## src/rtl/seg7_to_binary.sv

```systemverilog
// -----------------------------------------------------------------------------
// seg7_to_binary
// Reads back three 7-segment digit patterns (hundreds, tens, units) and returns
// the 8-bit binary value they display. Fixed 4-cycle latency from the start
// edge to the valid pulse, including error cases.
//
// Ports:
//   clk        rising-edge clock
//   rst        asynchronous active-high reset
//   start      conversion request, sampled only in IDLE
//   seg_h/t/u  digit segments {a,b,c,d,e,f,g}, active-high
//   busy       high from the accepting edge until the valid edge
//   valid      one-cycle result pulse
//   value      converted result (0 on pattern error, 8'hFF on overflow)
//   err_seg    at least one digit pattern invalid
//   err_range  decoded number above 255
//   bad_digit  per-digit invalid flags {h,t,u}
// -----------------------------------------------------------------------------
module seg7_to_binary #(
    parameter bit ACCEPT_BLANK = 1'b1
) (
    input  logic       clk,
    input  logic       rst,
    input  logic       start,
    input  logic [6:0] seg_h,
    input  logic [6:0] seg_t,
    input  logic [6:0] seg_u,
    output logic       busy,
    output logic       valid,
    output logic [7:0] value,
    output logic       err_seg,
    output logic       err_range,
    output logic [2:0] bad_digit
);

    localparam int unsigned SEG_W = 7;
    localparam int unsigned BCD_W = 4;
    localparam int unsigned ACC_W = 10;
    localparam int unsigned VAL_W = 8;
    localparam logic [ACC_W-1:0] VAL_MAX = ACC_W'(255);

    typedef enum logic [2:0] {
        S_IDLE   = 3'd0,
        S_DECODE = 3'd1,
        S_ACC1   = 3'd2,
        S_ACC2   = 3'd3,
        S_DONE   = 3'd4
    } state_t;

    state_t state_q, state_d;

    logic [SEG_W-1:0] seg_h_q, seg_h_d, seg_t_q, seg_t_d, seg_u_q, seg_u_d;
    logic [BCD_W-1:0] dig_h_q, dig_h_d, dig_t_q, dig_t_d, dig_u_q, dig_u_d;
    logic [2:0]       bad_q, bad_d;
    logic [ACC_W-1:0] acc_q, acc_d;
    logic             busy_q, busy_d;
    logic             valid_q, valid_d;
    logic [VAL_W-1:0] value_q, value_d;
    logic             err_seg_q, err_seg_d;
    logic             err_range_q, err_range_d;
    logic [2:0]       bad_digit_q, bad_digit_d;

    // Exact-match pattern decode; returns {invalid, bcd}. Invalid maps to 0.
    function automatic logic [BCD_W:0] seg_decode(input logic [SEG_W-1:0] seg,
                                                  input logic blank_ok);
        logic [BCD_W:0] r;
        case (seg)
            7'b1111110: r = 5'b0_0000;
            7'b0110000: r = 5'b0_0001;
            7'b1101101: r = 5'b0_0010;
            7'b1111001: r = 5'b0_0011;
            7'b0110011: r = 5'b0_0100;
            7'b1011011: r = 5'b0_0101;
            7'b1011111: r = 5'b0_0110;
            7'b1110000: r = 5'b0_0111;
            7'b1111111: r = 5'b0_1000;
            7'b1111011: r = 5'b0_1001;
            7'b0000000: r = blank_ok ? 5'b0_0000 : 5'b1_0000;
            default:    r = 5'b1_0000;
        endcase
        return r;
    endfunction

    // x*10 as shift-and-add
    function automatic logic [ACC_W-1:0] times10(input logic [ACC_W-1:0] x);
        return (x << 3) + (x << 1);
    endfunction

    // State register and datapath registers
    always_ff @(posedge clk or posedge rst) begin
        if (rst) begin
            state_q     <= S_IDLE;
            seg_h_q     <= '0;
            seg_t_q     <= '0;
            seg_u_q     <= '0;
            dig_h_q     <= '0;
            dig_t_q     <= '0;
            dig_u_q     <= '0;
            bad_q       <= '0;
            acc_q       <= '0;
            busy_q      <= 1'b0;
            valid_q     <= 1'b0;
            value_q     <= '0;
            err_seg_q   <= 1'b0;
            err_range_q <= 1'b0;
            bad_digit_q <= '0;
        end else begin
            state_q     <= state_d;
            seg_h_q     <= seg_h_d;
            seg_t_q     <= seg_t_d;
            seg_u_q     <= seg_u_d;
            dig_h_q     <= dig_h_d;
            dig_t_q     <= dig_t_d;
            dig_u_q     <= dig_u_d;
            bad_q       <= bad_d;
            acc_q       <= acc_d;
            busy_q      <= busy_d;
            valid_q     <= valid_d;
            value_q     <= value_d;
            err_seg_q   <= err_seg_d;
            err_range_q <= err_range_d;
            bad_digit_q <= bad_digit_d;
        end
    end

    // Next-state logic
    always_comb begin
        state_d = state_q;
        case (state_q)
            S_IDLE:   if (start) state_d = S_DECODE;
            S_DECODE: state_d = S_ACC1;
            S_ACC1:   state_d = S_ACC2;
            S_ACC2:   state_d = S_DONE;
            S_DONE:   state_d = S_IDLE;
            default:  state_d = S_IDLE;
        endcase
    end

    // Datapath and output next values
    always_comb begin
        logic [BCD_W:0] dec_h, dec_t, dec_u;
        seg_h_d     = seg_h_q;
        seg_t_d     = seg_t_q;
        seg_u_d     = seg_u_q;
        dig_h_d     = dig_h_q;
        dig_t_d     = dig_t_q;
        dig_u_d     = dig_u_q;
        bad_d       = bad_q;
        acc_d       = acc_q;
        busy_d      = busy_q;
        valid_d     = 1'b0;
        value_d     = value_q;
        err_seg_d   = err_seg_q;
        err_range_d = err_range_q;
        bad_digit_d = bad_digit_q;
        dec_h       = seg_decode(seg_h_q, ACCEPT_BLANK);
        dec_t       = seg_decode(seg_t_q, ACCEPT_BLANK);
        dec_u       = seg_decode(seg_u_q, 1'b0);
        case (state_q)
            S_IDLE: begin
                if (start) begin
                    seg_h_d = seg_h;
                    seg_t_d = seg_t;
                    seg_u_d = seg_u;
                    busy_d  = 1'b1;
                end
            end
            S_DECODE: begin
                dig_h_d = dec_h[BCD_W-1:0];
                dig_t_d = dec_t[BCD_W-1:0];
                dig_u_d = dec_u[BCD_W-1:0];
                bad_d   = {dec_h[BCD_W], dec_t[BCD_W], dec_u[BCD_W]};
            end
            S_ACC1: acc_d = times10(ACC_W'(dig_h_q)) + ACC_W'(dig_t_q);
            S_ACC2: acc_d = times10(acc_q) + ACC_W'(dig_u_q);
            S_DONE: begin
                valid_d = 1'b1;
                busy_d  = 1'b0;
                // Pattern errors take priority over range errors
                if (|bad_q) begin
                    value_d     = '0;
                    err_seg_d   = 1'b1;
                    err_range_d = 1'b0;
                    bad_digit_d = bad_q;
                end else if (acc_q > VAL_MAX) begin
                    value_d     = '1;
                    err_seg_d   = 1'b0;
                    err_range_d = 1'b1;
                    bad_digit_d = '0;
                end else begin
                    value_d     = acc_q[VAL_W-1:0];
                    err_seg_d   = 1'b0;
                    err_range_d = 1'b0;
                    bad_digit_d = '0;
                end
            end
            default: ;
        endcase
    end

    assign busy      = busy_q;
    assign valid     = valid_q;
    assign value     = value_q;
    assign err_seg   = err_seg_q;
    assign err_range = err_range_q;
    assign bad_digit = bad_digit_q;

endmodule

```

## config.mk

```make
export PLATFORM = ihp-sg13g2
export DESIGN_NAME = seg7_to_binary
export DESIGN_NICKNAME = d
export VERILOG_FILES = /design/src/rtl/seg7_to_binary.sv
export SDC_FILE = /design/constraint.sdc
export NUM_CORES = 1
export LEC_CHECK = 0
export ABC_AREA = 1
export BUFFER_PORTS_ARGS = -buffer_cell sg13g2_buf_2
export CAP_MARGIN = 20
export CORE_MARGIN = 25
export CORE_UTILIZATION = 53
export DETAILED_ROUTE_END_ITERATION = 8
export GPL_ROUTABILITY_DRIVEN = 0
export PLACE_DENSITY = 0.78
export SYNTH_ARGS = -nofsm -noshare
export SYNTH_HDL_FRONTEND = slang
export SYNTH_SLANG_ARGS = --single-unit
```

## constraint.sdc

```tcl
create_clock -name clk -period 1.5 [get_ports clk]
set_input_delay 0.075 -clock clk [delete_from_list [all_inputs] [get_ports clk]]
set_output_delay 0.075 -clock clk [all_outputs]
set_load 0.02 [all_outputs]
```

=== Word level (Yosys, flattened, before mapping) ===
Index checks and enable logic that the tools add are counted.
W data, S select, Z words.

* Register bits: 64
* Word-level logic and storage cells: 80
* Output and inout port bits: 15
* Bits of input ports: 24

* Magnitude comparators: 1
* Eq/ne operators: 35
* Reductions and logical operators: 10
* Multiplexer cells: 15
* Add/sub/neg operators: 4

{| class="wikitable"
|+ Operators by type and width
! cell !! count
|-
| $eq A7 B7 Y1 const B || 24
|-
| $pmux W5 S10 || 3
|-
| $eq A7 B6 Y1 const B || 6
|-
| $pmux W10 S2 || 1
|-
| $mux W8 || 2
|-
| $logic_not A7 Y1 || 2
|-
| $pmux W3 S4 || 1
|-
| $add A10 B10 Y10 || 1
|-
| $add A10 B4 Y10 || 1
|-
| $gt A10 B8 Y1 const B || 1
|-
| $add A8 B4 Y9 || 1
|-
| $add A7 B5 Y8 || 1
|-
| $eq A3 B2 Y1 const B || 2
|-
| $mux W3 || 2
|-
| $mux W1 || 5
|-
| $reduce_and A2 Y1 || 2
|-
| $reduce_bool A2 Y1 || 2
|-
| $reduce_or A2 Y1 || 2
|-
| $eq A3 B1 Y1 const B || 1
|-
| $eq A3 B3 Y1 const B || 1
|-
| $logic_not A3 Y1 || 1
|-
| $reduce_or A3 Y1 || 1
|-
| $ne A2 B2 Y1 const B || 1
|-
| $pmux W1 S2 || 1
|}

=== Depth between registers and ports, before layout ===
Gate-level depths: netlist of the first run.

* Word-level depth: 3
* Mapped depth: 17
* Mapped depth without buffers: 17

=== Worst setup path before layout of the first run ===
Ideal clock, no wire load.

* Path type: flip-flop to flip-flop
* Start: reg acc_q[0]
* End: reg acc_q[9]
* Setup time: 0.120 ns
* Period minus slack after synthesis: 1.207 ns
* Required time: 1.380 ns
* Cell stages (with the launch flop): 15
* Buffers on the path: 0
* Arrival time: 1.088 ns
* Slack: 0.293 ns
* Cell sequence: dfrbpq_1 nand2_2 o21ai_1 nor2b_2 nand2_2 nand2_2 nand2_2 nand2_2 nand2_2 nand2_2 nand3_1 nand2_1 nand2_1 nand3_1 nand2_1

* Longest elaborated chain between the ends: 3

{| class="wikitable"
|+ Ends and longest elaborated chain
! what !! RTL line !! source
|-
| start: declaration || 55 || <nowiki>logic [ACC_W-1:0] acc_q, acc_d;</nowiki>
|-
| start signal: assignment || 100 || <nowiki>acc_q <= '0;</nowiki>
|-
| start signal: assignment || 116 || <nowiki>acc_q <= acc_d;</nowiki>
|-
| $add A10 B10 Y10 || 86 || <nowiki>return (x << 3) + (x << 1);</nowiki>
|-
| $add A10 B4 Y10 || 175 || <nowiki>S_ACC2: acc_d = times10(acc_q) + ACC_W'(dig_u_q);</nowiki>
|-
| $pmux W10 S2 || 159 || <nowiki>case (state_q)</nowiki>
|}

Every way passes these cells.
A chain may end at the register's enable or synchronous reset.

=== Final worst setup path of the first run ===
* Start: reg dig_h_q[2]
* End: reg acc_q[7]

* Longest elaborated chain between the ends: 3

{| class="wikitable"
|+ Ends and longest elaborated chain
! what !! RTL line !! source
|-
| start: declaration || 53 || <nowiki>logic [BCD_W-1:0] dig_h_q, dig_h_d, dig_t_q, dig_t_d, dig_u_q, dig_u_d;</nowiki>
|-
| start signal: assignment || 112 || <nowiki>dig_h_q <= dig_h_d;</nowiki>
|-
| $add A7 B5 Y8 || 86 ||
|-
| $add A8 B4 Y9 || 174 || <nowiki>S_ACC1: acc_d = times10(ACC_W'(dig_h_q)) + ACC_W'(dig_t_q);</nowiki>
|-
| $pmux W10 S2 || 159 ||
|}

Every way passes these cells.

==> out/qor.yml, run 1 <==
floorplan:
  core_um2: 11530
  die_w_um: 159.6
  tap_cells: 0
  placementRows: 28
  die_h_um: 159.6
  dieArea_um2: 25460
  ios: 39
  start_util: 0.5516
clock_network:
  cts_inserted_buffers: 17
  htree_levels: 4
  clkSinkCount: 64
  insertion_delay_ns: 0.33
  cts_buffer_depth: 2
  path_clk_slew_ns: 0.03
  root_buffer: "buf_4"
  cts_tree: "done"
synthesis:
  synthCells: 434
  synth_warnings: 1
  avgSynthCellArea_um2: 14.66
  synthDistinctLibCells: 28
  syn-num-nets: 458
  synth_area_um2: 6361
  synth.ff_latch_count: 64
  yosys.area.top_type: "dfrbpq_1"
  synth-seq-area-share: 0.4929
  ys_top_cells_by_area: "dfrbpq_1 49%, a21oi_1 6.7%, nand2_1 6.5%"
  synth_top_area_frac: 0.4929
timing:
  fin_worst_skew_ns: 0.006917
  slew_headroom: 0.8788
  rsz0062_at_grt: "false"
  finalHoldViolations: 0
  fmax_ghz: 0.7429
  slew_violations: 0
  hold_slack_ns: 0.04841
  worst_slew_pin_slew_ns: 0.3040
  drv_fanout: 1
  period_share: 0.8974
  setup_tns_ns: 0
  fin_crit_ns: 1.346
  finalSetupViolCount: 0
critical_path:
  end_kind: "register"
  critPathKind: "reg2reg"
  critical_path.startpoint_type: "register"
  crit_required_ns: 1.69
  critPathMaxFanout: 4
  critPathArrivalTime_ns: 1.54
layout:
  diodes: 0
  nNetsFinal: 564
  drive_above_1_share: 0.1357
  finalInstanceArea_um2: 7659
  fill_cells: 579
  syn_to_final_growth_pct: 20.39
route:
  ant_nets: 0
  drtPass1Iterations: 4
  via_count: 3281
  viasPerCell: 6.099
  wl_um: 12140
  drc_errors: 0
  first_iter_violations: 271
  wl_per_cell_um: 22.56
global_route:
  grt_max_degree: 17
  antenna_found_initial: 0
  grt_pass1_wl_um: 20260
  grt.overflow.total: 0
  grt_pass1_vias: 3237
  grt_use_metal3: 0.08979
  grt_use_metal2: 0.1941
  track_usage: 0.06796
  grt-busiest-layer: "Metal2"
  grtUsagemetal4: 0
placed_design:
  port_buffers: 38
  placed_area_um2: 6871
  dp_hpwl_um: 9029
hold_path:
  min_path_type: "in2async"
power_and_ir_drop:
  irDropWorstVdd_mv: 8.548
  total_power_mw: 7.864
  powerDensity_nw_per_um2: 1027
  p_leak_nw: 291.2
status:
  outcome: "complete, but fails checks"
  failed_checks: "fanout limit"
job:
  maxCapViolations: 0
kinds of logic after synthesis:
logic type,Yosys count,share of synthesized area
compound gates,98,0.1486
xor+xnor,22,0.05020
flops,64,0.4929
simple gates,172,0.2282
buf+inv,73,0.06589
mux,5,0.01426
cells in the mapped netlist:
cell and instances:
a221oi_1 1, nor2b_2 2, dfrbpq_1 64, and2_1 1, and3_1 1, a21oi_1 47, a22oi_1 10, inv_1 62
nand4_1 6, nand3_1 14, or2_1 1, nor4_1 6, nand2b_1 3, buf_1 9, nor3_2 1, a21o_1 9
o21ai_1 31, nand2b_2 1, xnor2_1 8, mux2_1 5, buf_2 1, nand2_2 10, nor2_1 38, nor3_1 26
nor2b_1 5, inv_2 1, xor2_1 14, nand2_1 57
final cells by class:
class                      instances  area [um^2]  area share
sequential                        64         3139      0.4099
clock buffer                      17        391.9     0.05117
multi-input combinational        297         2811      0.3670
timing repair buffer              97        972.5      0.1270
inverter                          63        344.7     0.04501
state kept, by name, summed over array words and instances (netlist names), 4 cells and up:
register / cells
dig_t_q: 4
seg_t_q: 7
seg_u_q: 7
dig_u_q: 4
seg_h_q: 7
acc_q: 10
dig_h_q: 4
value: 8
worst max-delay path, stage by stage (launching register included):
cell and delay (ns):
dfrbpq_1 0.23, xor2_1 0.16, nand2_1 0.07, o21ai_1 0.07, xor2_1 0.19, nand2_2 0.07
nand2_2 0.05, nand2_2 0.06, o21ai_1 0.13, o21ai_1 0.08, o21ai_1 0.10
worst paths after layout:
check                                       start                endpoint  slack (ns)  cells after the start
setup / recovery           dig_h_q[2]$_DFFE_PP0P_    acc_q[7]$_DFFE_PP0P_        0.15                     10
hold / removal                                rst  seg_h_q[1]$_DFFE_PP0P_        0.05                      2
setup reg to reg           dig_h_q[2]$_DFFE_PP0P_    acc_q[7]$_DFFE_PP0P_        0.15                     10
hold reg to reg            dig_t_q[0]$_DFFE_PP0P_  dig_t_q[0]$_DFFE_PP0P_        0.29                      2
max in group asynchronous                     rst  seg_u_q[0]$_DFFE_PP0P_        0.93                      4
min in group clk                         seg_u[1]  seg_u_q[1]$_DFFE_PP0P_        0.29                      4
cells in the final DEF (no fill, tap or decap):
cell type,netlist,layout
o21ai_1,31,31
inv_1,62,62
nand2b_1,3,3
nor3_2,1,1
nor2b_1,5,5
dfrbpq_2,0,2
nand2b_2,1,1
dfrbpq_1,64,62
and3_1,1,1
or2_1,1,1
dlygate4sd3_1,0,22
a221oi_1,1,1
inv_2,1,1
nand2_2,10,11
and2_1,1,1
a22oi_1,10,10
buf_8,0,16
nor4_1,6,6
buf_1,9,37
nor2b_2,2,2
xor2_1,14,14
nand2_1,57,56
nand4_1,6,6
nor2_1,38,38
mux2_1,5,5
buf_2,1,38
a21o_1,9,9
buf_4,0,1
xnor2_1,8,8
nand3_1,14,14
nor3_1,26,26
a21oi_1,47,47
metrics by stage:
step | std cells | util | setup WS (ns)
global placement | 495 | 0.5958 | 0.2258
global route | 538 | 0.6641 | 0.01527
CTS | 534 | 0.6610 | 0.1318
finish | 538 | 0.6641 | 0.1538
detailed placement | 495 | 0.5958 | 0.1410
floorplan | 434 | - | 0.09622
power breakdown:
part           internal [mW]  switching (mW)
logic                   1.16            1.69
clock network          0.801           0.457
registers               3.36           0.396
timing repair:
item	4_1_cts	5_1_grt
endpoints found under the setup margin	0	4
setup buffers	0	4
hold endpoints to repair	22	0
gates resized for setup	0	3
hold buffers	22	0
layer usage:
| layer | up-vias | share of wire | routed length (um) |
|---|---|---|---|
| Metal2 | 1458 | 0.58 | 7004 |
| Metal5 | - | 0 | 0 |
| Metal3 | 120 | 0.37 | 4443 |
| Metal4 | 0 | 0.057 | 690 |
| Metal1 | 1703 | - | - |
Note: power is estimated with default switching activity, not from simulation.
==> inputs of run 2 (changes only) <==
--- a/config.mk
+++ b/config.mk
@@ -5,14 +5,13 @@
 export SDC_FILE = /design/constraint.sdc
 export NUM_CORES = 1
 export LEC_CHECK = 0
-export ABC_AREA = 1
 export BUFFER_PORTS_ARGS = -buffer_cell sg13g2_buf_2
 export CAP_MARGIN = 20
 export CORE_MARGIN = 25
-export CORE_UTILIZATION = 53
+export CORE_UTILIZATION = 55
 export DETAILED_ROUTE_END_ITERATION = 8
 export GPL_ROUTABILITY_DRIVEN = 0
-export PLACE_DENSITY = 0.78
+export PLACE_DENSITY = 0.79
 export SYNTH_ARGS = -nofsm -noshare
 export SYNTH_HDL_FRONTEND = slang
 export SYNTH_SLANG_ARGS = --single-unit
==> run 2 against run 1 <==
  * Via count increased by 17%
  * Final area up 14%
  * The flow still finishes with violations (fanout limit)
  * Fmax fell by 3.6%
  * Wire length is 12% higher
  * Count of clock-buffer cells in the layout is the same
  * Critical endpoint is now acc_q[9]$_DFFE_PP0P_
  * Non-clock buffer count up 29
  * Setup slack worse by 0.051 ns
==> out/qor.yml, run 2 <==
route:
  via_count: 3852
  wl_per_cell_um: 22.50
  wl_um: 13610
  drc_errors: 0
  drtPass1Iterations: 5
  viasPerCell: 6.367
  ant_nets: 0
  first_iter_violations: 307
critical_path:
  rr_worst_depth: 9
  rrSetupSlack_ns: 0.10
  end_kind: "register"
  r2r_start: "dig_u_q[2]$_DFFE_PP0P_"
  critPathArrivalTime_ns: 1.61
  critPathKind: "reg2reg"
  startpoint: "dig_u_q[2]$_DFFE_PP0P_"
  timing.rr.end: "acc_q[9]$_DFFE_PP0P_"
  crit_path_max_incr_delay_ns: 0.20
  critical_path.startpoint_type: "register"
  crit_required_ns: 1.72
  crit_path_cell_trace: "buf_1 > nand2_2 > nand3_1 > buf_2 > nand4_1 > and4_1 > a221oi_1 > mux2_1 > nand2_1"
  crit_slowest_cell: "mux2_1"
  critPathMaxFanout: 6
synthesis:
  synth_ff_type: "dfrbpq_1"
  synthDistinctLibCells: 35
  synth.most_common_cell: "o21ai_1"
  synth_compound_area_frac: 0.1630
  synth_comb_area_leader: "simple AND/OR/NAND/NOR gates"
  ys_top_cells_by_area: "dfrbpq_1 40%, o21ai_1 8.0%, mux2_1 7.5%"
  avgSynthCellArea_um2: 15.08
  muxShareOfSynthArea: 0.07490
  synth.ff_latch_count: 64
  yosys.area.top_type: "dfrbpq_1"
  synth_xor_area_frac: 0.05430
  synth_area_um2: 7753
  synthSimpleGateAreaFrac: 0.1968
  synth-seq-area-share: 0.4044
  synth_warnings: 1
  synth_top_area_frac: 0.4044
  syn-num-nets: 538
  synthCells: 514
  synthTopCellsByCount: "68 x o21ai_1, 64 x dfrbpq_1, 47 x nand2_1"
job:
  maxCapViolations: 0
clock_network:
  htree_levels: 4
  clkSinkCount: 64
  cts_tree: "done"
  root_buffer: "buf_4"
  cts_inserted_buffers: 17
  cts_buffer_depth: 2
  insertion_delay_ns: 0.34
  path_clk_slew_ns: 0.03
timing:
  fin_worst_skew_ns: 0.004794
  finalSetupViolCount: 0
  worst_slew_pin_slew_ns: 0.2586
  period_share: 0.9313
  slew_violations: 0
  slew_headroom: 0.8969
  fin_crit_ns: 1.397
  drv_fanout: 1
  finalHoldViolations: 0
  setup_tns_ns: 0
  fmax_ghz: 0.7158
floorplan:
  die_h_um: 168.7
  tap_cells: 0
  start_util: 0.5603
  placementRows: 31
  ios: 39
  die_w_um: 168.7
  core_um2: 13840
  dieArea_um2: 28470
status:
  failed_checks: "fanout limit"
  outcome: "complete, but fails checks"
layout:
  final_common_cell: "o21ai_1"
  drive_above_1_share: 0.1074
  largest_register: "acc_q"
  finalInstanceArea_um2: 8698
  final_cells: 605
  layout_common_cells: "68 x o21ai_1, 64 x dfrbpq_1, 63 x buf_1"
  nNetsFinal: 631
  syn_to_final_growth_pct: 12.19
  diodes: 0
  largest_register_ffs: 10
global_route:
  grt.overflow.total: 0
  grt_max_degree: 17
  grt_pass1_wl_um: 22500
  grt_pass1_vias: 3694
  track_usage: 0.06746
  antenna_found_initial: 0
power_and_ir_drop:
  irDropWorstVdd_mv: 17.55
  total_power_mw: 7.869
  p_leak_nw: 375.0
  powerDensity_nw_per_um2: 904.6
hold_path:
  min_path_type: "in2async"
placed_design:
  placed_area_um2: 7902
  dp_hpwl_um: 10480
  port_buffers: 38
  dp.cells: 561
[run 2: metrics by stage]
stage	util	hold slack (ns)	setup WS (ns)
5_1_grt	0.6286	0.1761	-0.006121
2_1_floorplan	-	0.1828	0.08526
3_3_place_gp	0.5711	0.2610	0.1009
4_1_cts	0.6254	0.1567	0.02866
3_5_place_dp	0.5711	0.2570	0.03384
6_report	0.6286	0.1737	0.1030
[run 2: power breakdown]
group          switching, mW  total (mW)  internal (mW)
Clock                  0.445        1.25          0.802
Combinational           1.49        2.76           1.27
Sequential             0.541        3.86           3.32
[run 2: worst max-delay path by stage]
stage	slack, ns	depth (start not counted)	endpoint
2_1_floorplan	0.09	9	acc_q[7]$_DFFE_PP0P_
3_3_place_gp	0.10	7	acc_q[7]$_DFFE_PP0P_
3_5_place_dp	0.03	8	acc_q[9]$_DFFE_PP0P_
4_1_cts	0.03	8	acc_q[9]$_DFFE_PP0P_
5_1_grt	-0.006	9	acc_q[9]$_DFFE_PP0P_
6_report	0.10	9	acc_q[9]$_DFFE_PP0P_
[run 2: layer usage]
layer	wire (um)	vias up	track usage
Metal1	-	1995	-
Metal2	7216	1717	0.1804
Metal3	5694	132	0.09851
Metal4	649	8	0.0003160
Metal5	54	-	0
[run 2: timing repair]
action / 4_1_cts / 5_1_grt
setup buffers: 0 / 5
resized for setup: 0 / 2
hold buffers: 22 / 0
hold endpoints to repair: 22 / 0
setup endpoints to repair: 0 / 4
[run 2: area by class of cell]
type / instances / area [um^2]
repair buffers: 126 / 1188
clock buffers: 17 / 391.9
fillers: 706 / 5138
multi-input cells: 365 / 3796
inverters: 33 / 186.9
flip-flops and latches: 64 / 3135
[run 2: kinds of logic (layout without fill, tap and decap cells)]
family,after synthesis,count (layout)
multiplexers,32,32
XOR/XNOR,29,29
flip-flops,64,64
buffers and inverters,85,176
AND/OR/NAND/NOR,176,176
AO/OA/AOI/OAI,128,128
[run 2: worst max-delay path: cells and delay by family, from the launching register on]
| kind | cells | cell delay (ns) |
|---|---|---|
| buffers and inverters | 2 | 0.24 |
| multiplexers | 1 | 0.20 |
| AO/OA/AOI/OAI | 1 | 0.13 |
| flip-flops | 1 | 0.18 |
| AND/OR/NAND/NOR | 5 | 0.53 |
==> inputs of run 3 (changes only) <==
==> constraint.sdc (replaced) <==
create_clock -name clk -period 1.5 [get_ports clk]
set_input_delay 0.225 -clock clk [delete_from_list [all_inputs] [get_ports clk]]
set_output_delay 0.225 -clock clk [all_outputs]
set_load 0.02 [all_outputs]
==> run 3 against run 2 <==
  * The flow still finishes with violations (fanout limit)
  * Register-to-register slack got worse by 0.02 ns
  * First-iteration DRC count fell by 23%
  * Clock skew barely moved
  * Sequential cell count did not move
==> out/qor.yml, run 3 (synthesis gave the netlist of run 2 again) <==
clock_network:
  cts_inserted_buffers: 17
  cts_tree: "done"
  insertion_delay_ns: 0.33
  path_clk_slew_ns: 0.03
  cts_hold_buf: 0
  root_buffer: "buf_4"
  clkSinkCount: 64
  cts_buffer_depth: 2
  htree_levels: 4
layout:
  largest_register: "acc_q"
  layout_common_cells: "68 x o21ai_1, 63 x dfrbpq_1, 56 x buf_1"
  syn_to_final_growth_pct: 8.144
  drive_above_1_share: 0.1304
  nNetsFinal: 609
  final_common_cell: "o21ai_1"
  largest_register_ffs: 10
  diodes: 0
  finalInstanceArea_um2: 8384
critical_path:
  critPathArrivalTime_ns: 1.60
  critPathBufInv: 2
  critical_path.startpoint_type: "register"
  critPathKind: "reg2reg"
  crit_path_max_incr_delay_ns: 0.21
  critPathMaxFanout: 5
  crit_family: "simple AND/OR/NAND/NOR gates"
  end_kind: "register"
  crit_slowest_cell: "a221oi_1"
  crit_path_cell_trace: "o21ai_1 > buf_2 > nand3_1 > buf_4 > nand3_1 > nand4_1 > a221oi_1 > mux2_1 > nand4_1"
  crit_required_ns: 1.69
floorplan:
  core_um2: 13840
  tap_cells: 0
  die_w_um: 168.7
  die_h_um: 168.7
  start_util: 0.5603
  placementRows: 31
  ios: 39
  dieArea_um2: 28470
route:
  first_iter_violations: 235
  drtPass1Iterations: 4
  via_count: 3687
  viasPerCell: 6.324
  ant_nets: 0
  drc_errors: 0
  wl_um: 13230
  wl_metal3_um: 5855
  wl_metal2_um: 6920
  wl_per_cell_um: 22.69
  dr_wl_metal4_um: 455
timing:
  layout_setup_ws_ns: 0.08344
  finalHoldViolations: 0
  fmax_ghz: 0.7059
  finalSetupViolCount: 0
  slew_violations: 0
  fin_crit_ns: 1.417
  setup_tns_ns: 0
  rsz0062_at_grt: "true"
  worst_slew_pin_slew_ns: 0.3789
  fin_worst_skew_ns: 0.004703
  slew_headroom: 0.8489
  drv_fanout: 1
  period_share: 0.9444
placed_design:
  dp_hpwl_um: 10360
  port_buffers: 38
  preCtsSetupSlack_ns: -0.01833
  placed_area_um2: 7913
global_route:
  grt_pass1_vias: 3570
  grt_max_degree: 17
  track_usage: 0.06413
  grt.overflow.total: 0
  grt_pass1_wl_um: 21670
  antenna_found_initial: 0
power_and_ir_drop:
  clockPowerShare: 0.160
  powerDensity_nw_per_um2: 937.0
  swShare: 0.3150
  p_sw_mw: 2.475
  p_leak_nw: 384.0
  total_power_mw: 7.856
  irDropWorstVdd_mv: 8.900
  seqPwrFrac: 0.491
  p_int_mw: 5.381
  pwr-share-comb: 0.349
job:
  maxCapViolations: 0
status:
  failed_checks: "fanout limit"
  outcome: "complete, but fails checks"
hold_path:
  min_path_type: "in2reg"
[run 3: cell count changes in the layout (fill, tap and decap cells not counted)]
cell / delta
inv_2: +1
buf_2: +3
nand2_1: -1
nor2_1: -1
dlygate4sd3_1: -22
nand2_2: +1
buf_1: -7
dfrbpq_1: -1
inv_1: -1
nor2_2: +1
dfrbpq_2: +1
buf_4: +4
[run 3: area by class of cell]
class / count / area [um^2]
clock buffer: 17 / 391.9
fill: 749 / 5452
inverter: 33 / 188.7
multi-input combinational: 365 / 3803
sequential: 64 / 3137
timing repair buffer: 104 / 863.7
[run 3: worst reg2reg max path, stage delays in order, from the launching register on]
cell,delay [ns]
dfrbpq_1,0.18
o21ai_1,0.09
buf_2,0.12
nand3_1,0.09
buf_4,0.11
nand3_1,0.07
nand4_1,0.17
a221oi_1,0.21
mux2_1,0.14
nand4_1,0.10
[run 3: through the flow]
stage | utilization | instances | hold WS (ns)
global placement | 0.5719 | 559 | 0.2821
finish | 0.6060 | 583 | 0.08722
CTS | 0.6012 | 577 | 0.06454
floorplan | - | 514 | 0.2707
global route | 0.6060 | 583 | 0.05248
detailed placement | 0.5719 | 559 | 0.2907
[run 3: path summary, 6_finish.rpt]
check,startpoint,to,slack [ns],cells past startpoint
max in group asynchronous,rst,value[0]$_DFFE_PP0P_,0.90,4
min reg2reg,bad_q[1]$_DFFE_PP0P_,bad_q[1]$_DFFE_PP0P_,0.29,2
min,seg_u[3],seg_u_q[3]$_DFFE_PP0P_,0.09,2
max reg2reg,dig_u_q[2]$_DFFE_PP0P_,acc_q[7]$_DFFE_PP0P_,0.08,9
max,dig_u_q[2]$_DFFE_PP0P_,acc_q[7]$_DFFE_PP0P_,0.08,9
min in group asynchronous,rst,bad_q[2]$_DFFE_PP0P_,0.15,2
[run 3: layer usage]
metal,global-route usage,share of wire,up-vias
Metal3,0.09998,0.44,102
Metal2,0.1637,0.52,1641
Metal1,-,-,1944
Metal4,0,0.034,0
Metal5,0,0,-
[run 3: timing repair]
item / 4_1_cts / 5_1_grt
setup endpoints to repair: 1 / 4
gates resized for setup: 0 / 6
pin swaps: 1 / 5
setup buffers: 1 / 6
[run 3: power by group through the flow]
stage / sequential [mW] / combinational (mW) / clock (mW)
floorplan: 3.61 / 2.54 / 0
finish: 3.86 / 2.74 / 1.26
detailed placement: 3.88 / 2.69 / 0
global route: 3.96 / 3.04 / 1.36
CTS: 3.86 / 2.72 / 1.28
global placement: 3.85 / 2.62 / 0
